[src/rtl/seq_display_driver_pkg.sv]
// Shared types and constants for the sequence-code display driver:
// scan states, segment-symbol selector, active-low patterns, legal codes.
package seq_disp_pkg;

  // Scan slot currently driven onto the display.
  typedef enum logic [1:0] {
    BLANK = 2'd0,
    DIG0  = 2'd1,
    DIG1  = 2'd2
  } scan_state_t;

  // What the shared decoder should draw for the active digit.
  typedef enum logic [1:0] {
    SYM_DIGIT = 2'd0,
    SYM_E     = 2'd1,
    SYM_DASH  = 2'd2,
    SYM_BLANK = 2'd3
  } sym_t;

  // Active-low segment patterns, bit order gfedcba.
  localparam logic [6:0] SEG_0     = 7'h40;
  localparam logic [6:0] SEG_1     = 7'h79;
  localparam logic [6:0] SEG_2     = 7'h24;
  localparam logic [6:0] SEG_3     = 7'h30;
  localparam logic [6:0] SEG_4     = 7'h19;
  localparam logic [6:0] SEG_5     = 7'h12;
  localparam logic [6:0] SEG_6     = 7'h02;
  localparam logic [6:0] SEG_7     = 7'h78;
  localparam logic [6:0] SEG_8     = 7'h00;
  localparam logic [6:0] SEG_9     = 7'h10;
  localparam logic [6:0] SEG_E     = 7'h06;
  localparam logic [6:0] SEG_DASH  = 7'h3F;
  localparam logic [6:0] SEG_BLANK = 7'h7F;

  // Codes the upstream sequence FSM is allowed to produce.
  localparam int          NUM_LEGAL = 6;
  localparam logic [3:0]  LEGAL_CODES [NUM_LEGAL] = '{4'd0, 4'd2, 4'd3, 4'd5, 4'd7, 4'd10};

  function automatic logic is_legal(input logic [3:0] code);
    logic hit;
    hit = 1'b0;
    for (int i = 0; i < NUM_LEGAL; i++) begin
      if (code == LEGAL_CODES[i]) hit = 1'b1;
    end
    return hit;
  endfunction

endpackage

[src/rtl/seq_display_driver_bin7seg.sv]
// Combinational symbol decoder: decimal digit, 'E', '-' or blank to an
// active-low 7-segment pattern (gfedcba).
module bin7seg
  import seq_disp_pkg::*;
(
  input  sym_t       sym,
  input  logic [3:0] digit,
  output logic [6:0] pattern
);

  // Pick the pattern for the requested symbol.
  always_comb begin
    // NOTE: every combinational output gets a default first so no path leaves it unassigned (no latch).
    pattern = SEG_BLANK;
    case (sym)
      SYM_DIGIT: begin
        case (digit)
          4'd0:    pattern = SEG_0;
          4'd1:    pattern = SEG_1;
          4'd2:    pattern = SEG_2;
          4'd3:    pattern = SEG_3;
          4'd4:    pattern = SEG_4;
          4'd5:    pattern = SEG_5;
          4'd6:    pattern = SEG_6;
          4'd7:    pattern = SEG_7;
          4'd8:    pattern = SEG_8;
          4'd9:    pattern = SEG_9;
          default: pattern = SEG_BLANK;
        endcase
      end
      SYM_E:    pattern = SEG_E;
      SYM_DASH: pattern = SEG_DASH;
      default:  pattern = SEG_BLANK;
    endcase
  end

endmodule

[src/rtl/seq_display_driver.sv]
// Two-digit multiplexed common-anode display driver for the sequence FSM
// code. Latches the code once per frame, shows it in decimal, flags
// illegal codes and flashes the units decimal point after a change.
module seq_display_driver
  import seq_disp_pkg::*;
#(
  parameter int REFRESH_DIV  = 50000,
  parameter int FLASH_FRAMES = 8
) (
  input  logic       clk,
  input  logic       rst,
  input  logic [3:0] seq,
  output logic [6:0] seg,
  output logic [1:0] an,
  output logic       dp,
  output logic       valid_code
);

  localparam int         PW         = (REFRESH_DIV > 2) ? $clog2(REFRESH_DIV) : 1;
  localparam logic [PW-1:0] PRESC_LAST = PW'(REFRESH_DIV - 1);
  localparam logic [7:0] FLASH_LOAD = 8'(FLASH_FRAMES);

  logic [PW-1:0] presc;
  logic          tick;
  logic          frame_start;
  logic [3:0]    seq_q;
  logic [3:0]    disp_val;
  logic [3:0]    prev_val;
  logic [7:0]    flash_cnt;
  scan_state_t   state;
  scan_state_t   next_state;
  logic [3:0]    shown_val;
  logic [3:0]    units_val;
  logic          has_tens;
  logic [7:0]    next_flash;
  sym_t          sym;
  logic [3:0]    digit;
  logic [6:0]    seg_pat;

  assign tick        = (presc == PRESC_LAST);
  // A frame begins whenever the scan enters the units slot.
  assign frame_start = tick && (state != DIG0);

  // Register the synchronous upstream code once.
  always_ff @(posedge clk or negedge rst) begin
    if (!rst) begin
      seq_q <= 4'd0;
    end else begin
      // NOTE: sequential state uses non-blocking assignments so every flop samples pre-edge values.
      seq_q <= seq;
    end
  end

  // Slot-rate prescaler; tick marks its terminal count.
  always_ff @(posedge clk or negedge rst) begin
    if (!rst) presc <= '0;
    else      presc <= tick ? '0 : presc + PW'(1);
  end

  // Next slot, the value it will show, and the symbol to draw there.
  always_comb begin
    next_state = BLANK;
    shown_val  = frame_start ? seq_q : disp_val;
    has_tens   = (shown_val >= 4'd10);
    units_val  = has_tens ? (shown_val - 4'd10) : shown_val;
    next_flash = flash_cnt;
    sym        = SYM_BLANK;
    digit      = 4'd0;

    case (state)
      BLANK:   next_state = DIG0;
      DIG0:    next_state = DIG1;
      DIG1:    next_state = DIG0;
      default: next_state = BLANK;
    endcase

    if (frame_start) begin
      if (seq_q != prev_val)     next_flash = FLASH_LOAD;
      else if (flash_cnt != 8'd0) next_flash = flash_cnt - 8'd1;
    end

    if (!is_legal(shown_val)) begin
      sym = (next_state == DIG0) ? SYM_E : SYM_DASH;
    end else if (next_state == DIG0) begin
      sym   = SYM_DIGIT;
      digit = units_val;
    end else if (has_tens) begin
      sym   = SYM_DIGIT;
      digit = 4'd1;
    end
  end

  bin7seg u_bin7seg (
    .sym     (sym),
    .digit   (digit),
    .pattern (seg_pat)
  );

  // Scan FSM with registered display outputs, frame latch and flash counter.
  always_ff @(posedge clk or negedge rst) begin
    if (!rst) begin
      state      <= BLANK;
      an         <= 2'b11;
      seg        <= SEG_BLANK;
      dp         <= 1'b1;
      valid_code <= 1'b0;
      disp_val   <= 4'd0;
      prev_val   <= 4'd0;
      flash_cnt  <= 8'd0;
    end else begin
      if (tick) begin
        state <= next_state;
        an    <= (next_state == DIG0) ? 2'b10 : 2'b01;
        seg   <= seg_pat;
        dp    <= !((next_state == DIG0) && (next_flash != 8'd0));
      end
      if (frame_start) begin
        disp_val   <= seq_q;
        flash_cnt  <= next_flash;
        valid_code <= is_legal(seq_q);
        if (seq_q != prev_val) prev_val <= seq_q;
      end
    end
  end

endmodule

[config.mk]
export PLATFORM = asap7
export DESIGN_NAME = seq_display_driver
export DESIGN_NICKNAME = d
export VERILOG_FILES = /design/src/rtl/seq_display_driver_pkg.sv /design/src/rtl/seq_display_driver_bin7seg.sv /design/src/rtl/seq_display_driver.sv
export SDC_FILE = /design/constraint.sdc
export NUM_CORES = 1
export LEC_CHECK = 0
export BUFFER_PORTS_ARGS = -buffer_cell BUFx2_ASAP7_75t_R
export CORE_UTILIZATION = 50
export CORNER = TC
export CTS_BUF_LIST = BUFx8_ASAP7_75t_R
export DETAILED_ROUTE_END_ITERATION = 10
export PLACE_DENSITY = 0.7
export SLEW_MARGIN = 20
export SYNTH_ARGS = -nofsm -noshare
export SYNTH_HDL_FRONTEND = slang
export SYNTH_SLANG_ARGS = --single-unit
[constraint.sdc]
# times in ps, capacitances in fF
create_clock -name clk -period 671 [get_ports clk]
set_input_delay 67.1 -clock clk [delete_from_list [all_inputs] [get_ports clk]]
set_output_delay 67.1 -clock clk [all_outputs]
set_load 3 [all_outputs]
==> results of run 1 <==
-- cells by family after synthesis --
logic type | synth area share [%]
other | 0.118
buffers and inverters | 5.84
and+or+nand+nor | 22.4
xor gates and xnor gates | 8.24
AOI/OAI and AO/OA | 14.1
DFF | 49.2
-- report_power, final --
group          switching [mW]  internal, mW
clock network          0.0275        0.0267
registers            0.000485        0.0493
logic                 0.00408       0.00133
-- routing by layer --
| metal | GRT usage, % | vias up |
|---|---|---|
| M7 | 0 | - |
| M6 | 0 | 0 |
| M5 | 1.55 | 0 |
| M4 | 2.07 | 15 |
| M3 | 13.9 | 111 |
| M2 | 16.1 | 1309 |
| M1 | - | 890 |
-- synth_stat cells (all sizes together) --
cell type and number:
DFFASRHQN 48, INV 34, AND2 20, AO21 16, OA21 16, XNOR2 11, NAND2 9, OR5 9
AND3 8, BUF 8, OR3 8, XOR2 8, AND4 7, AOI21 5, OR2 5, OR4 5
AND5 4, NOR2 4, OAI21 4, NOR3 2, OA211 2, OA31 2, OAI22 2, AO221 1
NAND3 1, TIEHI 1
-- metrics by stage --
stage | utilization (%) | setup slack, ps | std cells | area, um^2
6_report | 59.4 | 273 | 365 | 42.4
5_1_grt | 59.4 | 265 | 365 | 42.4
4_1_cts | 59.4 | 275 | 365 | 42.4
3_5_place_dp | 57.9 | 272 | 357 | 41.4
3_3_place_gp | 57.9 | 278 | 357 | 41.4
2_1_floorplan | - | 290 | 287 | 39.0
-- worst max-delay path, cell delays in order, from the launching register on --
cell         delay, ps
DFFASRHQNx1         78
OR4x1               67
OR5x1               63
OR3x1               41
AO21x2              38
AND4x1              26
OR4x1               47
OAI22x1             18
-- worst paths after layout --
path,endpoint,slack (ps),depth (start not counted)
max,seg[2],273,7
min,seq_q[1],18,1
max reg2reg,seg[2],273,7
min reg2reg,seg[1],56,1
max in group asynchronous,seg[4],520,1
min in group asynchronous,flash_cnt[6],56,1
-- final cells by class --
cell class / instances / area [um^2]
fill: 377 / 29.0
sequential: 48 / 18.2
multi-input combinational: 149 / 16.6
tie: 48 / 2.10
tap: 62 / 1.81
inverter: 34 / 1.55
timing repair buffer: 16 / 1.17
clock buffer: 5 / 0.875
clock inverter: 3 / 0.175
-- registers in the layout, summed over array words and instances, names as in the netlist --
name / cells
prev_val: 4
dp: 1
seq_q: 4
an: 1
valid_code: 1
flash_cnt: 8
presc: 16
disp_val: 4
state: 2
seg: 7
==> metrics.csv, run 1 <==
metric,value,unit
power_density,2580,nW/um^2
yosys_warnings,1,
finalNetCount,308,
cts_root_buf,BUFx8,
areaGrowthSynthToFinish,14.8,%
rows,31,
cts-resized-gates,0,
hp-class,input pin to flip-flop,
port_buffers,16,
route.m4.wl,47,um
max_cap_violations,0,
initialDrtViolationCount,26,
crit_fanout,9,
die_area,112,um^2
synthCells,240,
netlist.area_leader.share,49.2,%
synth_seq_area_share,49.2,%
holdBufCountCts,0,
die_h,10.6,um
synth.avg_cell_area,0.154,um^2
setup_viol,0,
path_class,flip-flop to flip-flop,
post_drt_wl_per_cell,1.64,um
viasPerCell,6.37,
grt_pass1_vias,2098,
finalPower,0.110,mW
tns,0,ps
layout_common_cells,"48 x DFFASRHQNx1, 48 x TIEHIx1, 32 x INVx1",
yosysTopAreaCell,DFFASRHQNx1,
layout_worst_path_cycle_share,59.3,%
synth_seq_cells,48,
outcome,"complete, no violations",
finalHoldViolCount,0,
worst_setup_path_start_kind,flip-flop,
wl_m2,229,um
crit_arrival,428,ps
ys_types,31,
firstDrtPassIters,4,
hold_slack,18.1,ps
max-vdd-ir-drop,1.12,mV
fin_skew,2.88,ps
antennaDiodeCount,0,
overflow,0,
drc_errors,0,
synth_area,37.0,um^2
hp-start,seq[1],
ctsHtreeMaxLevel,2,
hpwl,450,um
wl,597,um
clkTransAtPathRegs,18,ps
start_util,51.8,%
p_leak,32.6,nW
topRoutingLayerUsed,M5,
startpoint,presc[0],
yosys-top-cells-area,"DFFASRHQNx1 49%, XNOR2x2 4.8%, AND2x2 4.7%",
cts_tree,built,
clock_path_buffers,2,
cts.sinks,48,
postRouteAntennaNets,0,
grt_max_degree,49,
cp_data_required_time,701,ps
critPathCaptureType,flip-flop,
die_w,10.6,um
num_io_pins,17,
cts-buffers-inserted,5,
place_congestion,0.565,
relSlewSlack,30.0,%
slew_viol_final,0,
grt_use_total,6.88,%
via_count,2325,
rsz0062_at_grt,no,
post_cts.repair.setup_buffers,0,
timing.final.crit_period,398,ps
insertion_delay,49,ps
drive_above_1_share,31.0,%
tightest_slew,224,ps
fmax,2510,MHz
coreArea,71.4,um^2
routed-wl-m3,309,um
grt_first_pass_wirelength,995,um
crit-reg2reg-launch,presc[0],
Note: power is estimated with default switching activity, not from simulation.
==> run 2: changes to the inputs <==
==> constraint.sdc (replaced) <==
# times in ps, capacitances in fF
create_clock -name clk -period 370 [get_ports clk]
set_input_delay 37 -clock clk [delete_from_list [all_inputs] [get_ports clk]]
set_output_delay 37 -clock clk [all_outputs]
set_load 3 [all_outputs]
==> run 2 against run 1 <==
Global-route usage rose by 0.40 points. Wire length rose by 6.0%. Sequential share of layout area fell by 2.4 points. Power is 90% higher. Sequential cell count unchanged. Die area unchanged. Non-clock buffer count increased by 27.
==> metrics.csv, run 2 (synthesis results as in run 1) <==
metric,value,unit
outcome,"complete, no violations",
timing.final.crit_period,359,ps
viasPerCell,6.23,
clkTransAtPathRegs,20,ps
finalHoldViolCount,0,
die_area,112,um^2
setup_viol,0,
cts-resized-gates,0,
relSlewSlack,60.1,%
post_drt_wl_per_cell,1.61,um
reg2reg_depth,8,
rsz0062_at_grt,no,
finalNetCount,335,
place_congestion,0.562,
cts.sinks,48,
layout_worst_path_cycle_share,97.2,%
largest_reg_flops,16,
layout_common_cells,"48 x DFFASRHQNx1, 48 x TIEHIx1, 32 x INVx1",
critPathCaptureType,flip-flop,
internal_power,0.150,mW
antennaDiodeCount,0,
power_density,4640,nW/um^2
insertion_delay,50,ps
crit-reg2reg-launch,presc[11],
coreArea,71.4,um^2
ctsHtreeMaxLevel,2,
clkPwrFrac,51.5,%
path_class,flip-flop to flip-flop,
cp_data_required_time,401,ps
hp-class,input pin to async pin,
grt_use_total,7.27,%
power_switching,0.0589,mW
holdBufCountCts,4,
rows,31,
port_buffers,16,
initialDrtViolationCount,39,
die_w,10.6,um
crit_chain,"AND3x1, AND5x2, AND5x2, BUFx3, AND2x2, XNOR2x2, OA31x2, OAI21x1",
overflow,0,
cpMaxStageDelayCell,DFFASRHQNx1,
cpMostUsedCell,AND5x2,
drive_above_1_share,36.7,%
worst-r2r-setup-slack,11,ps
pwr-share-comb,5.2,%
hpwl,480,um
die_h,10.6,um
pwr-share-seq,43.3,%
startpoint,presc[11],
cts_tree,built,
switching_share,28.2,%
num_io_pins,17,
fin_ws,10.5,ps
final_area,44.9,um^2
grt_max_degree,26,
start_util,51.8,%
tightest_slew,128,ps
drc_errors,0,
max_cap_violations,0,
wl,633,um
p_leak,38.0,nW
detailedPlace.worstSlack,12.8,ps
clock_path_buffers,2,
fin_skew,3.94,ps
crit_fanout,9,
cts-buffers-inserted,5,
areaGrowthSynthToFinish,21.5,%
max-vdd-ir-drop,1.69,mV
r2r-end,dp,
slowest_delay,74,ps
grt_first_pass_wirelength,1050,um
post-route-util,62.9,%
cts_root_buf,BUFx8,
post_cts.repair.setup_buffers,0,
slew_viol_final,0,
post-place-cells,380,
worst_setup_path_start_kind,flip-flop,
postRouteAntennaNets,0,
largest_registers,"presc (16), flash_cnt (8), seg (7)",
fin_cells,392,
via_count,2442,
place_area,43.4,um^2
regMostFlops,presc,
firstDrtPassIters,2,
crit_arrival,391,ps
fmax,2780,MHz
grt_pass1_vias,2292,
run 2: cell count changes in the layout (fill, tap and decap cells not counted):
cell | previous run | this run
BUFx6f | 0 | 1
BUFx3 | 0 | 22
BUFx8 | 5 | 6
INVx3 | 2 | 1
INVx2 | 3 | 2
BUFx2 | 16 | 20
INVx4 | 0 | 1
run 2: metal layers:
metal	track usage [%]	vias up	routed length [um]
M1	-	944	-
M4	2.25	13	50
M5	1.55	0	10
M2	16.5	1386	249
M3	15.2	99	322
M6	0	0	0
M7	0	-	0
run 2: critical path, delay by kind of cell (launching register included):
kind | cells | cell delay, ps
AOI/OAI and AO/OA | 2 | 38
xor gates and xnor gates | 1 | 37
buffers and inverters | 1 | 34
DFF | 1 | 74
and+or+nand+nor | 4 | 155
run 2: worst max path at each step:
stage | slack, ps | cells after the start | to
2_1_floorplan | -7 | 8 | seg[1]
3_3_place_gp | 17 | 7 | dp
3_5_place_dp | 13 | 8 | dp
4_1_cts | 13 | 8 | dp
5_1_grt | 3 | 8 | dp
6_report | 11 | 8 | dp
run 2: area by class of cell:
type | count | area, um^2
Fill cell | 400 | 26.5
Clock buffer | 6 | 1.05
Tie cell | 48 | 2.10
Multi-Input combinational cell | 149 | 16.6
Clock inverter | 2 | 0.131
Timing Repair Buffer | 43 | 3.53
Inverter | 34 | 1.55
Sequential cell | 48 | 18.2
Tap cell | 62 | 1.81
run 2: per-stage QoR:
step                      hold slack (ps)  TNS, ps  power, mW
after global placement               42.4        0      0.103
after floorplan                      10.3    -14.0     0.0982
after detailed placement             42.6        0      0.103
after CTS                            4.87        0      0.210
final                                2.99        0      0.208
after global routing                 4.00        0      0.214
run 2: power groups by stage:
stage / registers, mW / logic, mW / clock network (mW)
global placement: 0.0928 / 0.0100 / 0
detailed placement: 0.0928 / 0.0101 / 0
finish: 0.0903 / 0.0109 / 0.107
CTS: 0.0904 / 0.0108 / 0.109
floorplan: 0.0926 / 0.00561 / 0
global route: 0.0903 / 0.0118 / 0.112
